[config.mk]
export PLATFORM = asap7
export DESIGN_NAME = stream_mux_rr
export DESIGN_NICKNAME = d
export VERILOG_FILES = /design/src/rtl/stream_mux_rr_pkg.sv /design/src/rtl/stream_mux_rr_arbiter.sv /design/src/rtl/stream_mux_rr.sv
export SDC_FILE = /design/constraint.sdc
export NUM_CORES = 1
export LEC_CHECK = 0
export BUFFER_PORTS_ARGS = -buffer_cell BUFx3_ASAP7_75t_R
export CORE_ASPECT_RATIO = 1.2
export CORE_UTILIZATION = 45
export CORNER = BC
export CTS_CLUSTER_SIZE = 28
export DETAILED_ROUTE_END_ITERATION = 8
export PLACE_DENSITY = 0.77
export SLEW_MARGIN = 5
export SYNTH_ARGS = -nofsm -noshare
export SYNTH_HDL_FRONTEND = slang
export SYNTH_HIERARCHICAL = 1
export SYNTH_MINIMUM_KEEP_SIZE = 0
export SYNTH_SLANG_ARGS = --single-unit
[constraint.sdc]
# times in ps, capacitances in fF
create_clock -name clk -period 260 [get_ports clk]
set_input_delay 0 -clock clk [delete_from_list [all_inputs] [get_ports clk]]
set_output_delay 0 -clock clk [all_outputs]
set_load 1 [all_outputs]
[src/rtl/stream_mux_rr_pkg.sv]
// ----------------------------------------------------------------------------
// stream_mux_pkg
// Shared types and helpers for the stream_mux_rr multiplexer.
//   mux_mode_e     : channel choice policy (explicit select or round-robin)
//   N_CH_DEFAULT   : default channel count
//   DATA_W_DEFAULT : default payload width
//   next_ptr()     : increment with wrap-around for any channel count
// ----------------------------------------------------------------------------
package stream_mux_pkg;

    typedef enum logic {
        MODE_SEL = 1'b0,
        MODE_RR  = 1'b1
    } mux_mode_e;

    localparam int N_CH_DEFAULT   = 4;
    localparam int DATA_W_DEFAULT = 8;

    // Compare-and-clear instead of a modulo so non-power-of-2 counts wrap
    // correctly without a divider.
    function automatic int unsigned next_ptr(input int unsigned idx, input int unsigned n);
        return (idx + 1 >= n) ? 0 : idx + 1;
    endfunction

endpackage

[src/rtl/stream_mux_rr_arbiter.sv]
// ----------------------------------------------------------------------------
// rr_arbiter
// Purely combinational round-robin arbiter. Grants the first requester found
// searching upward from ptr, wrapping N_CH-1 -> 0.
//   req       [N_CH-1:0]  : request vector
//   ptr       [IDX_W-1:0] : highest-priority index (kept in range by owner)
//   grant     [N_CH-1:0]  : one-hot grant, all-zero when nothing requests
//   grant_idx [IDX_W-1:0] : binary index of the grant (0 when no grant)
// ----------------------------------------------------------------------------
module rr_arbiter
    import stream_mux_pkg::*;
#(
    parameter int N_CH  = N_CH_DEFAULT,
    parameter int IDX_W = $clog2(N_CH)
) (
    input  logic [N_CH-1:0]  req,
    input  logic [IDX_W-1:0] ptr,
    output logic [N_CH-1:0]  grant,
    output logic [IDX_W-1:0] grant_idx
);

    logic             found;
    logic [IDX_W-1:0] cur;

    // Walk the candidate index from ptr for N_CH steps; the inner loop turns
    // the variable candidate into constant bit selects on req/grant.
    always_comb begin
        // NOTE: every variable gets a default before any conditional write,
        // otherwise the unassigned paths infer latches.
        grant     = '0;
        grant_idx = '0;
        found     = 1'b0;
        cur       = ptr;
        for (int k = 0; k < N_CH; k++) begin
            for (int i = 0; i < N_CH; i++) begin
                if (!found && req[i] && (32'(cur) == 32'(i))) begin
                    grant[i]  = 1'b1;
                    grant_idx = cur;
                    found     = 1'b1;
                end
            end
            cur = IDX_W'(next_ptr(32'(cur), N_CH));
        end
    end

endmodule

[src/rtl/stream_mux_rr.sv]
// ----------------------------------------------------------------------------
// stream_mux_rr
// N-channel valid/ready stream multiplexer with a single registered output
// stage. Channel choice is explicit (sel) or round-robin (mode=1). The output
// register reloads in the same cycle it is drained, so throughput is one beat
// per cycle while the consumer is ready.
//
// Ports:
//   clk, rst_n                : rising-edge clock, async active-low reset
//   mode                      : 0 = explicit select, 1 = round-robin
//   sel       [SEL_W-1:0]     : channel used when mode=0 (>= N_CH: none)
//   in_valid  [N_CH-1:0]      : per-channel valid
//   in_data   [N_CH*DATA_W-1:0]: channel i at [i*DATA_W +: DATA_W]
//   in_ready  [N_CH-1:0]      : per-channel ready (at most one high)
//   out_valid, out_data, out_ch: registered output beat and its source
//   out_ready                 : consumer ready
//
// Optional build macro STREAM_MUX_PKT_LOCK_EN adds in_last/out_last: after a
// non-last beat the grant stays locked to that channel until its last beat,
// and the round-robin pointer only advances on last beats.
// ----------------------------------------------------------------------------
module stream_mux_rr
    import stream_mux_pkg::*;
#(
    parameter int N_CH   = N_CH_DEFAULT,
    parameter int DATA_W = DATA_W_DEFAULT,
    parameter int SEL_W  = $clog2(N_CH)
) (
    input  logic                   clk,
    input  logic                   rst_n,
    input  logic                   mode,
    input  logic [SEL_W-1:0]       sel,
    input  logic [N_CH-1:0]        in_valid,
    input  logic [N_CH*DATA_W-1:0] in_data,
    output logic [N_CH-1:0]        in_ready,
    output logic                   out_valid,
    output logic [DATA_W-1:0]      out_data,
    output logic [SEL_W-1:0]       out_ch,
    input  logic                   out_ready
`ifdef STREAM_MUX_PKT_LOCK_EN
    ,
    input  logic [N_CH-1:0]        in_last,
    output logic                   out_last
`endif
);

    mux_mode_e         mode_e;
    logic [SEL_W-1:0]  rr_ptr;
    logic              load_en;
    logic              xfer;
    logic              beat_last;
    logic [N_CH-1:0]   rr_grant;
    logic [SEL_W-1:0]  rr_idx;
    logic [N_CH-1:0]   grant;
    logic [SEL_W-1:0]  grant_idx;
    logic [DATA_W-1:0] grant_data;

`ifdef STREAM_MUX_PKT_LOCK_EN
    logic              lock_active;
    logic [SEL_W-1:0]  lock_ch;
`endif

    assign mode_e  = mux_mode_e'(mode);
    assign load_en = !out_valid || out_ready;

    rr_arbiter #(
        .N_CH  (N_CH),
        .IDX_W (SEL_W)
    ) u_arb (
        .req       (in_valid),
        .ptr       (rr_ptr),
        .grant     (rr_grant),
        .grant_idx (rr_idx)
    );

    always_comb begin
        grant      = '0;
        grant_idx  = '0;
        grant_data = '0;
`ifdef STREAM_MUX_PKT_LOCK_EN
        if (lock_active) begin
            // Mid-packet: only the locked channel may send, whatever mode/sel say.
            for (int i = 0; i < N_CH; i++) begin
                grant[i] = in_valid[i] && (32'(lock_ch) == 32'(i));
            end
            grant_idx = lock_ch;
        end else
`endif
        if (mode_e == MODE_RR) begin
            grant     = rr_grant;
            grant_idx = rr_idx;
        end else begin
            // Out-of-range sel matches no channel, so nothing is granted.
            for (int i = 0; i < N_CH; i++) begin
                grant[i] = in_valid[i] && (32'(sel) == 32'(i));
            end
            grant_idx = sel;
        end
        for (int i = 0; i < N_CH; i++) begin
            if (grant[i]) grant_data = in_data[i*DATA_W +: DATA_W];
        end
    end

    assign in_ready = load_en ? grant : '0;
    assign xfer     = |in_ready;

`ifdef STREAM_MUX_PKT_LOCK_EN
    assign beat_last = |(in_last & grant);
`else
    assign beat_last = 1'b1;
`endif

    // NOTE: sequential state is assigned only with non-blocking (<=) so all
    // registers update from pre-edge values, independent of statement order.
    always_ff @(posedge clk or negedge rst_n) begin
        if (!rst_n) begin
            out_valid   <= 1'b0;
            out_data    <= '0;
            out_ch      <= '0;
            rr_ptr      <= '0;
`ifdef STREAM_MUX_PKT_LOCK_EN
            out_last    <= 1'b0;
            lock_active <= 1'b0;
            lock_ch     <= '0;
`endif
        end else begin
            if (xfer) begin
                // Covers both an empty register and a same-cycle drain+reload.
                out_valid <= 1'b1;
                out_data  <= grant_data;
                out_ch    <= grant_idx;
                if (mode_e == MODE_RR && beat_last) begin
                    rr_ptr <= SEL_W'(next_ptr(32'(grant_idx), N_CH));
                end
`ifdef STREAM_MUX_PKT_LOCK_EN
                out_last    <= beat_last;
                lock_active <= !beat_last;
                lock_ch     <= grant_idx;
`endif
            end else if (out_ready) begin
                out_valid <= 1'b0;
            end
        end
    end

endmodule

# Word-level counts from Yosys, hierarchy flattened
# Index checks and enable logic that the tools add are counted.
[word_totals] out_inout_bits=15 reg_bits=13 elab_cells=146 in_bits=42
[classes] n_mux=59 n_reduce_logical=60 eq_ne=15 order_cmp=4 add_sub_neg=4
[ops] cell="2-bit two-way mux" count=21
[ops] cell="1-bit logical AND" count=35
[ops] cell="1-bit two-way mux" count=32
[ops] cell="8-bit two-way mux" count=4
[ops] cell="2-bit equality test, second input constant" count=10
[ops] cell="1-bit logical NOT" count=16
[ops] cell="2-bit by 1-bit adder with 3-bit output, second input constant" count=4
[ops] cell="3-bit >= comparator, second input constant" count=4
[ops] cell="2-bit by 1-bit equality test with 1-bit output, second input constant" count=5
[ops] cell="2-bit logical NOT" count=5
[ops] cell="4-bit two-way mux" count=2
[ops] cell="4-bit OR reduction" count=1
[ops] cell="2-bit AND reduction" count=1
[ops] cell="2-bit nonzero test" count=1
[ops] cell="1-bit logical OR" count=1

# Depth between registers and ports, before layout
# Gate-level depths: netlist (run 1).
[depth] depth_word=68 depth_mapped=14 mapped_depth_nobuf=11

# Cells and area by module
# Netlist (run 1), hierarchy kept.
[modules_own_cells] module="stream_mux_rr" cells_each=116 area_each_um2=15.236 instances=1 seq_area_each_um2=4.928
[modules_own_cells] module="rr_arbiter" cells_each=31 area_each_um2=3.455 instances=1 seq_area_each_um2=0.000

# Worst setup path after synthesis (run 1)
# No wires, ideal clock.
[synth_path] kind="register to register" start="reg rr_ptr[1]" end="reg out_data[0]" stages_incl_launch_ff=14 arrival_time_ps=251.0 path_buffers=2 t_required_ps=254.8 setup_time_ps=5.2 path_slack_ps=3.9 period_less_slack_ps=256.1 path_cell_list="DFFASRHQNx1 INVx1 BUFx12f INVx8 AO21x1 AO22x1 AND2x2 AND2x2 AO31x2 OA211x2 BUFx6f AO221x1 OA211x2 OA21x2"
[synth_between] elab_cells_between_ends=108 classes_between="add/sub (3); order compare (3); eq/ne (12); mux (39); reduce/logical (51)"
[synth_rtl] item="start, declared" line_no="stream_mux_rr.sv:48" text="logic [SEL_W-1:0] rr_ptr;"
[synth_rtl] item="start signal, assigned" line_no="stream_mux_rr.sv:133" text="rr_ptr <= SEL_W'(next_ptr(32'(grant_idx), N_CH));"
[synth_rtl] item="2-bit logical NOT" line_no="stream_mux_rr_arbiter.sv:36" text="if (!found && req[i] && (32'(cur) == 32'(i))) begin"
[synth_rtl] item="1-bit logical AND" line_no="stream_mux_rr_arbiter.sv:36"
[synth_rtl] item="1-bit two-way mux" line_no="stream_mux_rr_arbiter.sv:36"
[synth_rtl] item="1-bit logical NOT" line_no="stream_mux_rr_arbiter.sv:36"
[synth_rtl] item="1-bit logical AND (2 in series)" line_no="stream_mux_rr_arbiter.sv:36"
[synth_rtl] item="1-bit two-way mux" line_no="stream_mux_rr_arbiter.sv:36"
[synth_rtl] item="1-bit logical NOT" line_no="stream_mux_rr_arbiter.sv:36"
[synth_rtl] item="1-bit logical AND (2 in series)" line_no="stream_mux_rr_arbiter.sv:36"
[synth_rtl] item="[34 not listed]"
[synth_rtl] item="1-bit logical AND (2 in series)" line_no="stream_mux_rr_arbiter.sv:36"
[synth_rtl] item="1-bit two-way mux" line_no="stream_mux_rr_arbiter.sv:36"
[synth_rtl] item="1-bit logical NOT" line_no="stream_mux_rr_arbiter.sv:36"
[synth_rtl] item="1-bit logical AND (2 in series)" line_no="stream_mux_rr_arbiter.sv:36"
[synth_rtl] item="1-bit two-way mux *" line_no="stream_mux_rr_arbiter.sv:36"
[synth_rtl] item="named net rr_grant[0]" line_no="stream_mux_rr.sv:52" text="logic [N_CH-1:0] rr_grant;"
[synth_rtl] item="4-bit two-way mux *" line_no="stream_mux_rr.sv:89" text="if (mode_e == MODE_RR) begin"
[synth_rtl] item="8-bit two-way mux (4 in series)" line_no="stream_mux_rr.sv:100" text="if (grant[i]) grant_data = in_data[i*DATA_W +: DATA_W];"
[synth_rtl] item="end signal, assigned" line_no="stream_mux_rr.sv:130" text="out_data <= grant_data;"
[synth_rtl] item="end, declared" line_no="stream_mux_rr.sv:37" text="output logic [DATA_W-1:0] out_data,"
# Mark *: on every way through the listed nets, which the timed path passes. The rest lies on a longest branch.
# A chain may end at the register's enable or synchronous reset.

# Worst setup path after layout (run 1)
[layout_path] start="reg rr_ptr[1]" end="reg out_data[3]"
# The elaborated chain is that of the path after synthesis.

==> flow_metrics.env, run 1 <==
export IMPL_status="completed"
export IMPL_dr_pass1_iters=4
export IMPL_drc=0
export IMPL_netlist_area_sq_um=18.7
export IMPL_clockBufferDepth=2
export IMPL_vias=1725
export IMPL_slew_headroom=0.852
export IMPL_min_to="out_valid$_DFFE_PN0P_"
export IMPL_initial_core_util=0.475
export IMPL_cp_required_ps=287
export IMPL_critPathKind="register to register"
export IMPL_finalNetCount=275
export IMPL_slew_violations=0
export IMPL_ys_warnings_count=33
export IMPL_netlist_instances=147
export IMPL_cts_root_buf="BUFx2"
export IMPL_ant_nets=0
export IMPL_dpl_hpwl_um=382
export IMPL_grt_pass1_vias=1659
export IMPL_die_area_sq_um=71.4
export IMPL_ios=57
export IMPL_cp_end_kind="register"
export IMPL_yosysSeqAreaShare=0.264
export IMPL_setup_ws_ps=5.36
export IMPL_critPathLaunchType="register"
export IMPL_hold_ws_ps=1.96
export IMPL_finalCriticalPeriod_ps=255
export IMPL_coreArea_sq_um=39.4
export IMPL_drv_cap=0
export IMPL_drtIter0Drc=89
export IMPL_synthFlopType="DFFASRHQNx1"
export IMPL_io_buffers=56
export IMPL_max_freq_mhz=3930
export IMPL_setup_viol=0
export IMPL_fin_cells=282
export IMPL_grt_util_all_layers=0.0809
export IMPL_syn_area_per_cell_sq_um=0.127
export IMPL_die_w_um=7.88
export IMPL_power_w=0.000631
export IMPL_grt_pass1_wl_um=742
export IMPL_placed_area_sq_um=24.4
export IMPL_r2r_slack_ps=5
export IMPL_worstHoldPathType="input pin to register"
export IMPL_cp_startpoint="rr_ptr[1]$_DFFE_PN0P_"
export IMPL_drive_above_1_share=0.560
export IMPL_cts_sinks=13
export IMPL_clk_pin_slew_ps=16
export IMPL_crit_fanout=8
export IMPL_cts_tree="done"
export IMPL_slowest_stage="DFFASRHQNx1"
export IMPL_hp_start="out_ready"
export IMPL_worst_r2r_cell_count=11
export IMPL_htreeDepth=1
export IMPL_reg2reg_from="rr_ptr[1]$_DFFE_PN0P_"
export IMPL_async_flop_share=1.00
export IMPL_tightest_slew_ps=47.5
export IMPL_r2r_end="out_data[3]$_DFFE_PN0P_"
export IMPL_clock_skew_ps=1.30
export IMPL_power_per_cell_area_nw_per_um2=24400
export IMPL_arrival_ps=282
export IMPL_grt_max_degree=25
export IMPL_via_per_inst=6.12
export IMPL_fp_dieH_um=9.06
export IMPL_numCtsBuffers=3
export IMPL_vdd_drop_max_mv=11.0
export IMPL_rsz0062_at_grt="true"
export IMPL_max_stage_delay_ps=47
export IMPL_wire_per_inst_um=1.65
export IMPL_stdcell_area_sq_um=25.9
export IMPL_whs_path_depth=4
export IMPL_area_growth_pct=38.5
export IMPL_fin_crit_sh=0.979
export IMPL_clk_latency_ps=30
export IMPL_dp_cells=262
export IMPL_rows=25
export IMPL_overflow=0
export IMPL_ys_seq_elements=13
export IMPL_crit_path_cell_trace="INVx3 > INVx8 > AO21x1 > AO22x1 > AND2x2 > AND2x2 > AO31x2 > OA211x2 > AO221x1 > OA211x2 > OA21x2"
export IMPL_place_ws_ps=-3.91
export IMPL_n_antenna_cell=0
export IMPL_synth_cell_types=30
export IMPL_place_congestion=0.529
export IMPL_p_leak_nw=14.2
export IMPL_drt_total_wl_um=464
export IMPL_final_hold_viol_count=0
## per-stage QoR
step | utilization | TNS, ps
floorplan | - | 0
global placement | 0.619 | -0.621
detailed placement | 0.619 | -16.2
CTS | 0.653 | 0
global route | 0.658 | -1.35
finish | 0.658 | 0
## layer usage
layer  global-route usage  vias to the layer above  wire (um)
M1                      -                      676          -
M2                  0.165                      881        148
M3                  0.161                      130        224
M4                 0.0313                       38         53
M5                 0.0365                        0         38
M6                      0                        0          0
M7                      0                        -          0
## worst max path at each step
stage                                    endpoint  slack [ps]  cells after the start
after global placement    out_data[2]$_DFFE_PN0P_        -0.5                     11
after floorplan           out_data[0]$_DFFE_PN0P_           4                     13
final                     out_data[3]$_DFFE_PN0P_           5                     11
after CTS                 out_data[2]$_DFFE_PN0P_           4                     11
after global routing      out_data[3]$_DFFE_PN0P_        -0.6                     11
after detailed placement  out_data[2]$_DFFE_PN0P_          -4                     11
## registers in the layout, indices dropped and copies added, names as in the netlist
signal     flops
out_ch         2
rr_ptr         2
out_data       8
out_valid      1
## logic make-up (layout without fill, tap and decap cells)
family                    Yosys count  after routing  share of synthesized area
DFF                                13             13                      0.264
buffers and inverters              33            106                      0.160
other                               1             13                    0.00234
xor gates and xnor gates            1              1                    0.00858
AOI/OAI and AO/OA                  70             70                      0.424
and+or+nand+nor                    29             29                      0.142
## where the power goes
| part | switching [W] | leakage (nW) | internal (W) | total, W |
|---|---|---|---|---|
| sequential | 0.0000324 | 1.57 | 0.000137 | 0.000169 |
| clock | 0.0000237 | 0.174 | 0.0000205 | 0.0000441 |
| combinational | 0.000177 | 12.4 | 0.000241 | 0.000418 |
## cell usage in the layout, fill, tap and decap left out, drive strengths merged
| master | instances |
|---|---|
| AO31 | 2 |
| AOI22 | 1 |
| OR3 | 2 |
| XOR2 | 1 |
| AO32 | 1 |
| AND4 | 1 |
| OR4 | 1 |
| AND2 | 8 |
| AND3 | 1 |
| BUF | 82 |
| DFFASRHQN | 13 |
| TIEHI | 13 |
| OA21 | 18 |
| NOR2 | 4 |
| OA22 | 1 |
| AO21 | 19 |
| AOI21 | 4 |
| AO221 | 8 |
| OAI21 | 2 |
| OAI22 | 1 |
| INV | 24 |
| OA211 | 12 |
| AO22 | 1 |
| NAND2 | 12 |
## worst max-delay path, delay by kind of cell (launching register included)
kind / cells / cell delay (ps)
flops: 1 / 47
compound gates: 7 / 152
simple gates: 2 / 27
buf+inv: 2 / 23
## cell type report
| cell class | count | area, sq um |
|---|---|---|
| tie cells | 13 | 0.569 |
| multi-input cells | 100 | 10.7 |
| repair buffers | 78 | 6.68 |
| fillers | 217 | 13.5 |
| clock buffers | 4 | 0.292 |
| flip-flops and latches | 13 | 4.93 |
| well taps | 50 | 1.46 |
| inverters | 24 | 1.24 |
## what timing repair did
item,CTS,global route
endpoints found under the setup margin,10,8
resized for setup,1,1
hold endpoints to repair,23,0
pin swaps,0,13
setup buffers,0,2
hold buffers,14,0
## cells in the mapped netlist (all sizes together), types with 2 or more instances
master / number / area, sq um
OAI21: 2 / 0.233
DFFASRHQN: 13 / 4.93
AO221: 8 / 1.17
OA211: 12 / 1.40
INV: 24 / 1.21
AND2: 8 / 0.700
AO31: 2 / 0.467
BUF: 9 / 1.78
AO21: 19 / 1.66
OR3: 2 / 0.175
NAND2: 12 / 1.11
NOR2: 4 / 0.350
OA21: 18 / 1.84
AOI21: 4 / 0.467
Note: power is estimated with default switching activity, not from simulation.
==> inputs of run 2 (changes only) <==
--- a/config.mk
+++ b/config.mk
@@ -5,13 +5,14 @@
 export SDC_FILE = /design/constraint.sdc
 export NUM_CORES = 1
 export LEC_CHECK = 0
+export ABC_AREA = 1
 export BUFFER_PORTS_ARGS = -buffer_cell BUFx3_ASAP7_75t_R
 export CORE_ASPECT_RATIO = 1.2
-export CORE_UTILIZATION = 45
+export CORE_UTILIZATION = 50
 export CORNER = BC
 export CTS_CLUSTER_SIZE = 28
 export DETAILED_ROUTE_END_ITERATION = 8
-export PLACE_DENSITY = 0.77
+export PLACE_DENSITY = 0.8
 export SLEW_MARGIN = 5
 export SYNTH_ARGS = -nofsm -noshare
 export SYNTH_HDL_FRONTEND = slang
==> flow_metrics.env, run 2 <==
export IMPL_clk_pin_slew_ps=17
export IMPL_use_m3=0.225
export IMPL_async_flop_share=1.00
export IMPL_grt_pass1_wl_mm=1.18
export IMPL_layout_common_cells="103 x BUFx3, 47 x INVx1, 40 x BUFx2"
export IMPL_fin_util=0.788
export IMPL_finalCriticalPeriod_ps=332
export IMPL_drtIter0Drc=27
export IMPL_place_ws_ps=-71.2
export IMPL_critPathKind="register to primary output"
export IMPL_max_freq_mhz=3010
export IMPL_slew_headroom=0.870
export IMPL_fin_crit_sh=1.28
export IMPL_grt_max_degree=17
export IMPL_vias=2635
export IMPL_n_antenna_cell=0
export IMPL_cts_sinks=13
export IMPL_arrival_ps=332
export IMPL_cts_root_buf="BUFx2"
export IMPL_use_m2=0.208
export IMPL_numCtsBuffers=3
export IMPL_drc=0
export IMPL_clockBufferDepth=2
export IMPL_syn_area_per_cell_sq_um=0.112
export IMPL_via_per_inst=5.62
export IMPL_initial_core_util=0.511
export IMPL_regMostFlops="out_data"
export IMPL_setup_ws_ps=-72.4
export IMPL_rows=30
export IMPL_status="finished, violations left"
export IMPL_worstHoldPathType="input pin to register"
export IMPL_grt_pass1_vias=2688
export IMPL_dr_pass1_iters=3
export IMPL_cts_tree="done"
export IMPL_overflow=0
export IMPL_clock_skew_ps=1.99
export IMPL_largest_register_ffs=8
export IMPL_p_leak_nw=28.3
export IMPL_netlist_area_leader_share=0.175
export IMPL_netlist_instances=251
export IMPL_synthFlopType="DFFASRHQNx1"
export IMPL_drive_above_1_share=0.521
export IMPL_fp_dieH_um=10.2
export IMPL_whs_path_depth=5
export IMPL_power_per_cell_area_nw_per_um2=30700
export IMPL_vdd_drop_max_mv=6.49
export IMPL_netlist_area_sq_um=28.2
export IMPL_setup_viol=17
export IMPL_coreArea_sq_um=55.1
export IMPL_cp_end_kind="primary output"
export IMPL_reg_largest_list="out_data (8), out_ch (2), rr_ptr (2)"
export IMPL_yosys_top_cells_area="DFFASRHQNx1 17%, AOI21x1 14%, NAND2x1 11%"
export IMPL_placed_area_sq_um=38.3
export IMPL_io_buffers=56
export IMPL_yosysSeqAreaShare=0.175
export IMPL_crit_fanout=5
export IMPL_finalNetCount=452
export IMPL_stdcell_area_sq_um=43.4
export IMPL_drt_total_wl_um=684
export IMPL_ys_warnings_count=33
export IMPL_synth_top_cell_by_area="DFFASRHQNx1"
export IMPL_dpl_hpwl_um=498
export IMPL_cp_required_ps=260
export IMPL_layout_commonest_cell="BUFx3"
export IMPL_worst_r2r_cell_count=20
export IMPL_drv_cap=0
export IMPL_fin_cells=469
export IMPL_violations="negative setup slack"
export IMPL_synth_cell_types=29
export IMPL_htreeDepth=1
export IMPL_m4_usage=0.0193
export IMPL_dp_cells=412
export IMPL_ys_seq_elements=13
export IMPL_die_area_sq_um=90.5
export IMPL_ios=57
export IMPL_die_w_um=8.85
export IMPL_area_growth_pct=54.1
export IMPL_synth_common_cells="48 x INVx1, 37 x NAND2x1, 34 x AOI21x1"
export IMPL_wire_per_inst_um=1.46
export IMPL_critPathLaunchType="register"
export IMPL_slew_violations=0
export IMPL_rsz0062_at_grt="true"
export IMPL_yosysMostFrequentCell="INVx1"
export IMPL_tightest_slew_ps=41.7
export IMPL_grt_busiest_layer="M3"
export IMPL_grt_util_all_layers=0.103
export IMPL_ant_nets=0
export IMPL_final_hold_viol_count=0
export IMPL_place_congestion=0.534
export IMPL_clk_latency_ps=30
-- run 2: path summary, 6_finish.rpt --
kind / from / to / slack [ps]
worst min-delay path: in_data[26] / out_data[2]$_DFFE_PN0P_ / 3
max in group asynchronous: rst_n / rr_ptr[0]$_DFFE_PN0P_ / 245
worst max register to register: rr_ptr[1]$_DFFE_PN0P_ / out_data[2]$_DFFE_PN0P_ / -71
worst max-delay path: rr_ptr[1]$_DFFE_PN0P_ / in_ready[2] / -72
worst min register to register: out_ch[1]$_DFFE_PN0P_ / out_ch[1]$_DFFE_PN0P_ / 39
min in group asynchronous: rst_n / out_data[0]$_DFFE_PN0P_ / 5
-- run 2: power by group --
part           total [W]  switching, W  internal (W)
Sequential      0.000159     0.0000202      0.000138
Clock          0.0000449     0.0000245     0.0000205
Combinational    0.00113      0.000596      0.000532
Total            0.00133      0.000641      0.000691
-- run 2: cell families (layout without fill, tap and decap cells) --
logic type             after synthesis  in the layout  share of synthesized area
AND/OR/NAND/NOR                    104            104                      0.396
AO/OA/AOI/OAI                       69             69                      0.281
buffers and inverters               63            209                      0.141
flip-flops                          13             13                      0.175
other                                1             13                    0.00155
XOR/XNOR                             1              1                    0.00569
-- run 2: repair_timing --
item                       CTS  global route
gates cloned                 2             0
setup endpoints to repair   17            17
pin swaps                   22             5
resized for setup           12             4
hold endpoints to repair    23             0
setup buffers               14             1
hold buffers                36             0
-- run 2: layout make-up --
class / count / area (sq um)
Clock buffer: 4 / 0.292
Timing Repair Buffer: 151 / 13.4
Timing Repair inverter: 2 / 0.0875
Multi-Input combinational cell: 174 / 20.0
Sequential cell: 13 / 4.93
Tap cell: 60 / 1.75
Fill cell: 259 / 11.7
Inverter: 52 / 2.46
Tie cell: 13 / 0.569
-- run 2: through the flow --
stage / power (W) / TNS, ps / hold slack [ps]
6_report: 0.00133 / -1138 / 2.97
5_1_grt: 0.00138 / -1358 / 2.60
4_1_cts: 0.00132 / -1195 / 3.03
3_5_place_dp: 0.00116 / -1031 / 4.23
3_3_place_gp: 0.00115 / -906 / 4.35
2_1_floorplan: 0.000930 / -1163 / -16.9
-- run 2: per-layer routing --
metal  routed length (um)  part of all wire
M2                    222              0.32
M3                    363              0.53
M4                     60             0.088
M5                     38             0.056
M6                      0                 0
M7                      0                 0
-- run 2: worst max-delay path, stage by stage, from the launching register on --
cell	delay, ps
DFFASRHQNx1	50
INVx3	16
INVx3	11
NAND3x2	10
NAND2x2	12
NOR2x2	12
NAND3x2	14
NOR3x2	14
NAND3x2	14
NOR2x2	13
NAND3x2	15
NOR2x2	13
AO21x2	20
NAND2x1	10
INVx1	10
AOI21x1	14
BUFx6f	15
BUFx6f	12
NOR2x2	6
BUFx3	14
==> inputs of run 3 (changes only) <==
--- a/config.mk
+++ b/config.mk
@@ -8,14 +8,13 @@
 export ABC_AREA = 1
 export BUFFER_PORTS_ARGS = -buffer_cell BUFx3_ASAP7_75t_R
 export CORE_ASPECT_RATIO = 1.2
-export CORE_UTILIZATION = 50
+export CORE_UTILIZATION = 48
 export CORNER = BC
 export CTS_CLUSTER_SIZE = 28
 export DETAILED_ROUTE_END_ITERATION = 8
-export PLACE_DENSITY = 0.8
+export PLACE_DENSITY = 0.78
+export REMOVE_ABC_BUFFERS = 1
 export SLEW_MARGIN = 5
 export SYNTH_ARGS = -nofsm -noshare
 export SYNTH_HDL_FRONTEND = slang
-export SYNTH_HIERARCHICAL = 1
-export SYNTH_MINIMUM_KEEP_SIZE = 0
 export SYNTH_SLANG_ARGS = --single-unit
==> flow_metrics.env, run 3 <==
export IMPL_status="finished, violations left"
export IMPL_violations="negative setup slack"
export IMPL_drtIter0Drc=24
export IMPL_critPathLaunchType="register"
export IMPL_largest_register_ffs=8
export IMPL_final_hold_viol_count=0
export IMPL_whs_path_depth=5
export IMPL_yosysMostFrequentCell="NAND2x1"
export IMPL_synth_common_cells="32 x NAND2x1, 31 x INVx1, 16 x OAI21x1"
export IMPL_netlist_instances=200
export IMPL_setup_ws_ps=-40.8
export IMPL_syn_area_per_cell_sq_um=0.123
export IMPL_cts_sinks=13
export IMPL_max_freq_mhz=3320
export IMPL_critPathTopFamily="simple AND/OR/NAND/NOR gates"
export IMPL_placed_area_sq_um=33.0
export IMPL_finalNetCount=380
export IMPL_place_congestion=0.501
export IMPL_drc=0
export IMPL_initial_core_util=0.503
export IMPL_via_per_inst=5.75
export IMPL_dpl_hpwl_um=497
export IMPL_yosys_top_cells_area="DFFASRHQNx1 20%, NAND2x1 11%, OAI21x1 7.6%"
export IMPL_worst_r2r_cell_count=17
export IMPL_crit_path_cell_trace="BUFx6f > NOR2x2 > NAND2x2 > NAND2x2 > NOR3x2 > NAND3x1 > NOR3x1 > NAND3x2 > NOR2x1 > NAND3x1 > OAI21x1 > NAND2x2 > NOR2x2 > BUFx3 > BUFx3"
export IMPL_drt_total_wl_um=654
export IMPL_fp_dieH_um=9.85
export IMPL_path_buf_inv=3
export IMPL_slowest_stage="DFFASRHQNx1"
export IMPL_dp_cells=344
export IMPL_slew_headroom=0.829
export IMPL_setup_viol=17
export IMPL_cts_tree="done"
export IMPL_rows=28
export IMPL_coreArea_sq_um=49.0
export IMPL_htreeDepth=1
export IMPL_synth_cell_types=33
export IMPL_slew_violations=0
export IMPL_grt_pass1_wl_mm=1.06
export IMPL_regMostFlops="out_data"
export IMPL_power_per_cell_area_nw_per_um2=26900
export IMPL_yosysSeqAreaShare=0.200
export IMPL_synth_top_cell_by_area="DFFASRHQNx1"
export IMPL_area_growth_pct=50.7
export IMPL_dr_pass1_iters=3
export IMPL_async_flop_share=1.00
export IMPL_ant_nets=0
export IMPL_fin_crit_sh=1.16
export IMPL_n_antenna_cell=0
export IMPL_die_area_sq_um=84.1
export IMPL_r2r_slack_ps=-40
export IMPL_die_w_um=8.54
export IMPL_finalCriticalPeriod_ps=301
export IMPL_crit_fanout=6
export IMPL_fill_cells=261
export IMPL_grt_util_all_layers=0.0997
export IMPL_drive_above_1_share=0.537
export IMPL_wire_per_inst_um=1.66
export IMPL_cp_end_kind="primary output"
export IMPL_clk_latency_ps=31
export IMPL_synthFlopType="DFFASRHQNx1"
export IMPL_rsz0062_at_grt="true"
export IMPL_clk_pin_slew_ps=19
export IMPL_arrival_ps=301
export IMPL_p_leak_nw=24.1
export IMPL_min_to="out_data[6]$_DFFE_PN0P_"
export IMPL_grt_pass1_vias=2305
export IMPL_reg_largest_list="out_data (8), out_ch (2), rr_ptr (2)"
export IMPL_layout_commonest_cell="BUFx3"
export IMPL_grt_max_degree=14
export IMPL_vdd_drop_max_mv=5.64
export IMPL_drv_cap=0
export IMPL_path_common_cell="NAND2x2"
export IMPL_netlist_area_leader_share=0.200
export IMPL_vias=2261
export IMPL_worstHoldPathType="input pin to register"
export IMPL_fin_cells=393
export IMPL_tightest_slew_ps=54.8
export IMPL_io_buffers=56
export IMPL_ios=57
export IMPL_hold_ws_ps=1.95
export IMPL_layout_common_cells="82 x BUFx3, 41 x BUFx2, 33 x NAND2x1"
export IMPL_ys_warnings_count=1
export IMPL_r2r_end="rr_ptr[1]$_DFFE_PN0P_"
export IMPL_ys_seq_elements=13
export IMPL_numCtsBuffers=3
export IMPL_clockBufferDepth=2
export IMPL_cp_required_ps=260
export IMPL_overflow=0
export IMPL_max_stage_delay_ps=45
export IMPL_critPathKind="register to primary output"
export IMPL_stdcell_area_sq_um=37.1
export IMPL_reg2reg_from="rr_ptr[0]$_DFFE_PN0P_"
export IMPL_clock_skew_ps=1.69
export IMPL_hp_start="in_data[30]"
export IMPL_cts_root_buf="BUFx2"
export IMPL_netlist_area_sq_um=24.6
## run 3: where the power goes
part	total, W	internal [W]	switching, W	leakage (nW)
Combinational	0.000803	0.000370	0.000433	22.5
Sequential	0.000148	0.000128	0.0000197	1.50
Clock	0.0000472	0.0000205	0.0000267	0.174
Total	0.000999	0.000519	0.000480	24.1
## run 3: layout make-up
type | instances | area [sq um] | share of cell area
Tap cell | 56 | 1.63 | 0.0440
Multi-Input combinational cell | 145 | 17.0 | 0.457
Inverter | 36 | 1.84 | 0.0495
Tie cell | 13 | 0.569 | 0.0153
Timing Repair Buffer | 126 | 10.9 | 0.293
Sequential cell | 13 | 4.93 | 0.133
Clock buffer | 4 | 0.292 | 0.00786
## run 3: what timing repair did
item | CTS | global route
hold buffers | 37 | 0
endpoints found under the hold margin | 24 | 0
setup endpoints to repair | 17 | 17
gates cloned | 2 | 0
pin swaps | 24 | 20
gates resized for setup | 6 | 0
setup buffers | 4 | 2
## run 3: cell families (layout without fill, tap and decap cells)
kind of cell	Yosys count	after routing	synth area share
xor gates and xnor gates	1	1	0.00651
buffers and inverters	43	166	0.126
AOI/OAI and AO/OA	44	44	0.213
other	1	13	0.00178
and+or+nand+nor	98	100	0.453
DFF	13	13	0.200
## run 3: how the worst max path moves through the flow
stage	start	to	slack, ps	cells past startpoint
2_1_floorplan	rr_ptr[0]$_DFFE_PN0P_	out_ch[0]$_DFFE_PN0P_	-83	14
4_1_cts	rr_ptr[1]$_DFFE_PN0P_	in_ready[2]	-43	15
6_report	rr_ptr[0]$_DFFE_PN0P_	in_ready[2]	-41	15
3_3_place_gp	rr_ptr[1]$_DFFE_PN0P_	rr_ptr[0]$_DFFE_PN0P_	-37	15
5_1_grt	rr_ptr[1]$_DFFE_PN0P_	in_ready[2]	-55	15
3_5_place_dp	rr_ptr[1]$_DFFE_PN0P_	rr_ptr[1]$_DFFE_PN0P_	-42	15
## run 3: metal layers
metal	wire length, um	GRT usage
M2	201	0.183
M3	360	0.235
M4	59	0.0267
M5	32	0.0312
M6	0	0
M7	0	0
## run 3: worst register-to-register path: cells and delay by family, from the launching register on
family / cells / stage delay, ps
and+or+nand+nor: 11 / 157
buffers and inverters: 3 / 53
DFF: 1 / 45
AOI/OAI and AO/OA: 3 / 42
## run 3: stage by stage
stage	utilization	power, W	worst slack, ps	setup TNS [ps]
2_1_floorplan	-	0.000677	-82.9	-1080
3_3_place_gp	0.673	0.000884	-37.0	-456
3_5_place_dp	0.673	0.000892	-41.9	-527
4_1_cts	0.754	0.000993	-42.6	-631
5_1_grt	0.758	0.00104	-55.0	-842
6_report	0.758	0.000999	-40.8	-615
